--- config.mk ---
export PLATFORM = asap7
export DESIGN_NAME = serial_byte_receiver
export DESIGN_NICKNAME = d
export VERILOG_FILES = /design/src/rtl/serial_pkg.sv /design/src/rtl/sync_2ff.sv /design/src/rtl/serial_byte_receiver.sv
export SDC_FILE = /design/constraint.sdc
export NUM_CORES = 1
export LEC_CHECK = 0
export ABC_CLOCK_PERIOD_IN_PS = 320
export BUFFER_PORTS_ARGS = -buffer_cell BUFx2_ASAP7_75t_R
export CAP_MARGIN = 15
export CORE_MARGIN = 2
export CORE_UTILIZATION = 30
export CORNER = TC
export CTS_CLUSTER_DIAMETER = 15
export CTS_CLUSTER_SIZE = 20
export DETAILED_ROUTE_END_ITERATION = 12
export PLACE_DENSITY = 0.59
export SYNTH_ARGS = -nofsm -noshare
export SYNTH_HDL_FRONTEND = slang
export SYNTH_SLANG_ARGS = --single-unit
--- constraint.sdc ---
# times in ps, capacitances in fF
create_clock -name clk -period 320 [get_ports clk]
set_clock_uncertainty 20 [all_clocks]
set_input_delay 64 -clock clk [delete_from_list [all_inputs] [get_ports clk]]
set_output_delay 64 -clock clk [all_outputs]
set_load 1 [all_outputs]
--- src/rtl/serial_pkg.sv ---
// serial_pkg
//   Shared definitions for the asynchronous serial receive path:
//   FSM state encoding and default frame geometry.
package serial_pkg;

    localparam int SERIAL_DEFAULT_WIDTH        = 8;
    localparam int SERIAL_DEFAULT_CLKS_PER_BIT = 16;

    typedef enum logic [2:0] {
        IDLE      = 3'd0,
        START     = 3'd1,
        DATA      = 3'd2,
        PARITY    = 3'd3,
        STOP      = 3'd4,
        WAIT_IDLE = 3'd5
    } rx_state_t;

endpackage

--- src/rtl/sync_2ff.sv ---
// sync_2ff
//   Two-flop synchroniser for a single asynchronous input. Its reset value is
//   a parameter so that idle-high lines do not glitch low out of reset.
// Ports:
//   clk    in  destination clock
//   rst_n  in  asynchronous active-low reset
//   d      in  asynchronous input
//   q      out synchronised output (two clk cycles of latency)
module sync_2ff #(
    parameter bit RST_VAL = 1'b1
) (
    input  logic clk,
    input  logic rst_n,
    input  logic d,
    output logic q
);

    logic meta;

    always_ff @(posedge clk or negedge rst_n) begin
        if (!rst_n) begin
            meta <= RST_VAL;
            q    <= RST_VAL;
        end else begin
            meta <= d;
            q    <= meta;
        end
    end

endmodule

--- src/rtl/serial_byte_receiver.sv ---
// serial_byte_receiver
//   8N1-style asynchronous serial receiver with a fixed oversampling count.
//   Correct frames load `data` and pulse `data_valid` for one cycle; a low
//   stop bit pulses `frame_err` and leaves `data` untouched.
//   Optional feature macro: SERIAL_RX_PARITY_EN adds an even-parity bit
//   before the stop bit and the `parity_err` output.
// Ports:
//   clk         in  system clock
//   rst_n       in  asynchronous active-low reset
//   rx          in  serial line, idle high, asynchronous to clk
//   data        out last correctly received word, LSB = first data bit
//   data_valid  out one-cycle pulse when data has just been updated
//   frame_err   out one-cycle pulse when the stop bit was sampled low
//   parity_err  out one-cycle pulse on parity mismatch (SERIAL_RX_PARITY_EN only)
//
// state     | meaning
// ----------+---------------------------------------------------------
// IDLE      | line idle, waiting for a low level (candidate start bit)
// START     | half a bit in, confirm the start bit or reject a glitch
// DATA      | sample one data bit per bit period, LSB first
// PARITY    | sample the even-parity bit (SERIAL_RX_PARITY_EN only)
// STOP      | sample the stop bit, publish the word or flag an error
// WAIT_IDLE | after a framing error, wait for the line to return high
module serial_byte_receiver
    import serial_pkg::*;
#(
    parameter int WIDTH        = SERIAL_DEFAULT_WIDTH,
    parameter int CLKS_PER_BIT = SERIAL_DEFAULT_CLKS_PER_BIT
) (
    input  logic             clk,
    input  logic             rst_n,
    input  logic             rx,
    output logic [WIDTH-1:0] data,
    output logic             data_valid,
    output logic             frame_err
`ifdef SERIAL_RX_PARITY_EN
    ,
    output logic             parity_err
`endif
);

    localparam int CW = $clog2(CLKS_PER_BIT);
    localparam int IW = $clog2(WIDTH + 1);
    localparam logic [CW-1:0] HALF_M1  = CW'(CLKS_PER_BIT / 2 - 1);
    localparam logic [CW-1:0] FULL_M1  = CW'(CLKS_PER_BIT - 1);
    localparam logic [IW-1:0] LAST_BIT = IW'(WIDTH - 1);

    logic             rx_s;
    rx_state_t        state, state_nx;
    logic [CW-1:0]    cnt, cnt_nx;
    logic [IW-1:0]    bit_idx, bit_nx;
    logic [WIDTH-1:0] shift_q, shift_nx;
    logic [WIDTH-1:0] data_nx;
    logic             dv_nx, fe_nx;
`ifdef SERIAL_RX_PARITY_EN
    logic             par_q, par_nx;
    logic             pe_nx;
`endif

    sync_2ff #(.RST_VAL(1'b1)) u_sync_rx (
        .clk   (clk),
        .rst_n (rst_n),
        .d     (rx),
        .q     (rx_s)
    );

    always_ff @(posedge clk or negedge rst_n) begin
        if (!rst_n) begin
            state      <= IDLE;
            cnt        <= '0;
            bit_idx    <= '0;
            shift_q    <= '0;
            data       <= '0;
            data_valid <= 1'b0;
            frame_err  <= 1'b0;
`ifdef SERIAL_RX_PARITY_EN
            par_q      <= 1'b0;
            parity_err <= 1'b0;
`endif
        end else begin
            state      <= state_nx;
            cnt        <= cnt_nx;
            bit_idx    <= bit_nx;
            shift_q    <= shift_nx;
            data       <= data_nx;
            data_valid <= dv_nx;
            frame_err  <= fe_nx;
`ifdef SERIAL_RX_PARITY_EN
            par_q      <= par_nx;
            parity_err <= pe_nx;
`endif
        end
    end

    // The counter free-runs inside a state and is cleared on every sample
    // point / state change, so each bit period restarts from zero.
    always_comb begin
        state_nx = state;
        cnt_nx   = cnt + 1'b1;
        bit_nx   = bit_idx;
        shift_nx = shift_q;
        data_nx  = data;
        dv_nx    = 1'b0;
        fe_nx    = 1'b0;
`ifdef SERIAL_RX_PARITY_EN
        par_nx   = par_q;
        pe_nx    = 1'b0;
`endif
        case (state)
            IDLE: begin
                cnt_nx = '0;
                if (!rx_s) state_nx = START;
            end
            START: begin
                if (cnt == HALF_M1) begin
                    cnt_nx   = '0;
                    bit_nx   = '0;
                    state_nx = rx_s ? IDLE : DATA;
                end
            end
            DATA: begin
                if (cnt == FULL_M1) begin
                    cnt_nx   = '0;
                    shift_nx = {rx_s, shift_q[WIDTH-1:1]};
                    bit_nx   = bit_idx + 1'b1;
                    if (bit_idx == LAST_BIT) begin
`ifdef SERIAL_RX_PARITY_EN
                        state_nx = PARITY;
`else
                        state_nx = STOP;
`endif
                    end
                end
            end
`ifdef SERIAL_RX_PARITY_EN
            PARITY: begin
                if (cnt == FULL_M1) begin
                    cnt_nx   = '0;
                    par_nx   = rx_s;
                    state_nx = STOP;
                end
            end
`endif
            STOP: begin
                if (cnt == FULL_M1) begin
                    cnt_nx = '0;
                    if (!rx_s) begin
                        fe_nx    = 1'b1;
                        state_nx = WAIT_IDLE;
                    end else begin
                        state_nx = IDLE;
`ifdef SERIAL_RX_PARITY_EN
                        // Even parity: data bits plus parity bit hold an even count of ones.
                        if ((^shift_q) ^ par_q) begin
                            pe_nx = 1'b1;
                        end else begin
                            data_nx = shift_q;
                            dv_nx   = 1'b1;
                        end
`else
                        data_nx = shift_q;
                        dv_nx   = 1'b1;
`endif
                    end
                end
            end
            WAIT_IDLE: begin
                cnt_nx = '0;
                if (rx_s) state_nx = IDLE;
            end
            default: begin
                cnt_nx   = '0;
                state_nx = IDLE;
            end
        endcase
    end

endmodule
==> impl_metrics.ini, run 1 <==
[die]
core-area_sq_um = 71.0
fp-row-count = 31
die-height_microns = 12.6
io_pins = 13
die_w_microns = 12.6
initial_core_util = 0.310
dieArea_sq_um = 158

[place]
dp_hpwl_microns = 254
dpl_worst_slack_ps = 40.4
io_buffers = 12
gp_congestion = 0.508

[critical_path]
critical_path.max_fanout = 17
crit_arrival_ps = 301
setup.worst_path.start = state[2]$_DFFE_PN0P_
crit_path_end_kind = register
cpMostUsedCell = AND3x1
cp_slowest_cell = DFFASRHQNx1
path_depth = 5
reg2reg_depth = 5
worstReg2RegStart = state[2]$_DFFE_PN0P_
worst-path-buf-inv = 2
worst-setup-path-type = reg2reg
crit_path_cell_trace = INVx1 > AND3x1 > AND3x1 > BUFx3 > OA21x2
worst_path_largest_cell_delay_ps = 86
required_ps = 335
critPathLaunchType = register
path_delay_family = flip-flops

[global_routing]
grt-ovfl-total = 0
grt_pass1_vias = 1300
grt_pass1_wl_microns = 587
grt_usage = 0.0279
grt_max_degree = 21

[synth]
yosys.area.top_type = DFFASRHQNx1
synth_flop_cell = DFFASRHQNx1
synth_seq_cells = 31
synth_top_area_share = 0.534
syn_inst = 143
yosysSeqAreaShare = 0.534
synth_cell_types = 25
yosys-top-cells-area = DFFASRHQNx1, AND3x1, OA21x2
ys_warn_count = 1
synth_common_cells = DFFASRHQNx1, INVx1, AND3x1, NAND2x1, OA21x2
mappedNetlistArea_sq_um = 22.0
synthArstFlopShare = 1.00
avgSynthCellArea_sq_um = 0.154
post-synth-top-count-cell = DFFASRHQNx1

[clocking]
cts.repair.resized = 0
postCtsSetupBuffers = 0
clock_latency_ps = 50
root_buffer = BUFx2
cts.sinks = 31
cts_tree = done
cts_htree_levels = 2
clock_path_buffers = 2
numCtsBuffers = 5
cts.clk_slew.worst_paths_ps = 32
hold_buffers = 2

[cells_and_area]
area_growth_pct = 21.1
n_antenna_cell = 0
fin_util = 0.376
fin_nets = 197
drive_gt1_frac = 0.267

[detailed_routing]
num_vias = 1385
antenna_left = 0
wire_per_inst_microns = 1.32
drc_errors = 0
via_per_inst = 5.39
drt_iter0_markers = 37
drt-total-wl_microns = 340
dr.pass1.iters = 4

[timing]
setup_ws_ps = 33.3
timing.final.crit_share = 0.896
worst_slew_pin_slew_ps = 78.2
slew_headroom = 0.756
maxSlewViolCount = 0
setup_tns_ps = 0
min_period_ps = 287
max_freq_mhz = 3490
finalSetupViolations = 0
final-hold-violation-count = 0
rsz0062_at_grt = false

[pwr]
ir_drop_mv = 2.19
p_leak_nw = 18.6
power_density_nw_per_um2 = 9980

[run]
maxCapViolCount = 0

[status]
status = finished clean

[hold_path]
hold_path.class = in2async
[power by group]
group	switching (mW)	total (mW)	leakage [nW]	internal (mW)
clock network	0.0402	0.0784	0.921	0.0382
registers	0.0166	0.101	4.51	0.0844
logic	0.0414	0.0866	13.2	0.0452
[through the flow]
stage	power, mW	std cells	hold WS (ps)	area [sq um]
2_1_floorplan	0.179	173	17.3	23.3
3_3_place_gp	0.190	247	27.1	25.7
3_5_place_dp	0.190	247	27.8	25.7
4_1_cts	0.268	257	3.41	26.7
5_1_grt	0.277	257	0.868	26.7
6_report	0.266	257	3.46	26.7
[layer usage]
layer,up-vias,routed length (microns),part of all wire,global-route usage
M4,11,23,0.068,0.0113
M1,538,-,-,-
M6,0,0,0,0
M5,0,8,0.024,0.0101
M3,61,165,0.49,0.0537
M2,775,142,0.42,0.0611
M7,-,0,0,0
[area by class of cell]
cell class,count,area (sq um)
fillers,364,44.3
inverters,21,0.919
clock inverters,1,0.0875
repair buffers,20,1.55
clock buffers,7,0.714
well taps,62,1.81
multi-input cells,84,8.49
flip-flops and latches,31,11.8
tie cells,31,1.36
[state kept, by name, summed over array words and instances (netlist names)]
signal and count:
frame_err 1, data 8, state 3, data_valid 1, u_sync_rx.q 1, bit_idx 4
shift_q 8, cnt 4, u_sync_rx.meta 1
[layout by cell type, fill, tap and decap left out, drive strengths merged, types with 3 or more instances in the layout]
master,synthesis,layout
AND3,18,18
AND2,6,6
AO21,6,6
OAI21,3,3
BUF,6,27
TIEHI,1,31
OR3,3,3
NAND2,12,12
AOI21,7,7
NOR2,6,6
DFFASRHQN,31,31
AO221,4,4
OA21,10,10
INV,21,22
[kinds of logic (layout without fill, tap and decap cells)]
kind of cell / Yosys count / after routing / synth area share
flops: 31 / 31 / 0.534
compound gates: 32 / 32 / 0.161
simple gates: 48 / 48 / 0.197
fa+ha+maj: 1 / 1 / 0.00596
xor+xnor: 3 / 3 / 0.0219
other cells: 1 / 31 / 0.00199
buf+inv: 27 / 49 / 0.0788
[final timing paths]
path | endpoint | slack (ps)
max | data[0]$_DFFE_PN0P_ | 33
min | data_valid$_DFF_PN0_ | 3
max reg2reg | data[0]$_DFFE_PN0P_ | 33
min reg2reg | u_sync_rx.q$_DFF_PN1_ | 26
max in group asynchronous | bit_idx[1]$_DFFE_PN0P_ | 200
min in group clk | u_sync_rx.meta$_DFF_PN1_ | 6
No activity file was read; power rests on OpenSTA's default activity.
==> inputs of run 2 (changes only) <==
ABC_CLOCK_PERIOD_IN_PS = 250   (was 320)
PLACE_DENSITY = 0.6   (was 0.59)
clock period = 250 ps   (was 320 ps; I/O delays follow)
==> impl_metrics.ini, run 2 (synthesis results as in run 1) <==
[detailed_routing]
m3_length_microns = 197
drt_iter0_markers = 29
dr_wl_m4_microns = 21
drt-total-wl_microns = 388
dr.pass1.iters = 4
antenna_left = 0
wl_m2_microns = 163
via_per_inst = 5.28
wire_per_inst_microns = 1.35
num_vias = 1514
drc_errors = 0

[cells_and_area]
area.sequential_sq_um = 11.8
fillCellCount = 371
drive_gt1_frac = 0.378
layout_common_cells = DFFASRHQNx1, TIEHIx1, BUFx3, BUFx2, INVx1
fin_nets = 227
reg_top3 = data x8, shift_q x8
postLayoutCellArea_sq_um = 29.9
n_antenna_cell = 0
fin_util = 0.421
area_growth_pct = 35.8
multi_input_area_sq_um = 8.78

[die]
io_pins = 13
die-height_microns = 12.6
dieArea_sq_um = 158
fp-row-count = 31
die_w_microns = 12.6
core-area_sq_um = 71.0
initial_core_util = 0.310

[global_routing]
grt.busiest_layer = M2
grt-ovfl-total = 0
grt_usage = 0.0295
grt_pass1_wl_microns = 620
grt_pass1_vias = 1373
grt_max_degree = 22
grtUsagem2 = 0.0643
use_m3 = 0.0588
grt_use_m4 = 0.0123

[clocking]
clock_latency_ps = 51
root_buffer = BUFx2
cts.sinks = 31
cts_tree = done
clock_path_buffers = 2
cts.clk_slew.worst_paths_ps = 30
cts_htree_levels = 2
numCtsBuffers = 5

[place]
gp_congestion = 0.541
dp_hpwl_microns = 270
dpl_worst_slack_ps = -1.90
io_buffers = 12
place_area_sq_um = 27.7

[timing]
finalSetupViolations = 2
final-hold-violation-count = 0
rsz0062_at_grt = true
max_freq_mhz = 3910
setup_ws_ps = -5.80
worst_slew_pin_slew_ps = 101
slew_headroom = 0.686
timing.final.crit_share = 1.02
min_period_ps = 256
hold_ws_ps = 4.57
maxSlewViolCount = 0

[critical_path]
crit_arrival_ps = 273
worst_path_largest_cell_delay_ps = 78
cpMostUsedCell = BUFx3
worst-setup-path-type = reg2reg
critical_path.max_fanout = 5
required_ps = 268
cp_slowest_cell = DFFASRHQNx1
crit_path_cell_trace = BUFx3 > MAJx2 > INVx2 > AO221x1 > BUFx3 > NOR2x1 > OR2x2
critPathLaunchType = register
crit_path_end_kind = register

[pwr]
power.total_mw = 0.405
power_density_nw_per_um2 = 13500
p_leak_nw = 25.1
ir_drop_mv = 3.61

[hold_path]
hold_path.class = in2async

[status]
status = finished, violations left
violations = negative setup slack

[run]
maxCapViolCount = 0
-- run 2: layout make-up --
| type | count | share of cell area |
|---|---|---|
| clock buffer | 8 | 0.0239 |
| inverter | 21 | 0.0312 |
| multi-input combinational | 84 | 0.294 |
| sequential | 31 | 0.393 |
| tap | 62 | 0.0605 |
| tie | 31 | 0.0453 |
| timing repair buffer | 50 | 0.153 |
-- run 2: critical path: cells and delay by family (launching register included) --
kind | cells | cell delay (ps)
DFF | 1 | 78
and+or+nand+nor | 2 | 27
AOI/OAI and AO/OA | 1 | 36
buffers and inverters | 3 | 58
adders and majority gates | 1 | 23
-- run 2: final timing paths --
path / from / end / slack [ps] / cells past startpoint
min reg2reg: u_sync_rx.meta$_DFF_PN1_ / u_sync_rx.q$_DFF_PN1_ / 26 / 1
max reg2reg: state[2]$_DFFE_PN0P_ / state[1]$_DFFE_PN0P_ / -6 / 7
min in group clk: rx / u_sync_rx.meta$_DFF_PN1_ / 9 / 3
max: state[2]$_DFFE_PN0P_ / state[1]$_DFFE_PN0P_ / -6 / 7
min: rst_n / data_valid$_DFF_PN0_ / 5 / 2
max in group asynchronous: rst_n / bit_idx[3]$_DFFE_PN0P_ / 137 / 3
-- run 2: metrics by stage --
| step | setup TNS [ps] | cells |
|---|---|---|
| after global placement | -2.93 | 266 |
| after detailed placement | -2.44 | 266 |
| final | -6.86 | 287 |
| after floorplan | -217 | 173 |
| after CTS | -7.41 | 280 |
| after global routing | -73.9 | 287 |
-- run 2: report_power, final --
part / internal (mW) / total (mW) / switching, mW
registers: 0.108 / 0.118 / 0.0100
logic: 0.112 / 0.193 / 0.0810
clock network: 0.0448 / 0.0933 / 0.0485
total: 0.265 / 0.405 / 0.140
-- run 2: metal layers --
metal / share of wire / vias to the layer above
M1: - / 598
M2: 0.42 / 848
M3: 0.51 / 55
M4: 0.054 / 13
M6: 0 / 0
M7: 0 / -
M5: 0.015 / 0
-- run 2: what timing repair did --
action | 4_1_cts | 5_1_grt
setup endpoints to repair | 10 | 23
hold buffers | 3 | 0
pin swaps | 2 | 3
setup buffers | 2 | 7
resized for setup | 5 | 3
cloned | 1 | 0
hold endpoints to repair | 19 | 0
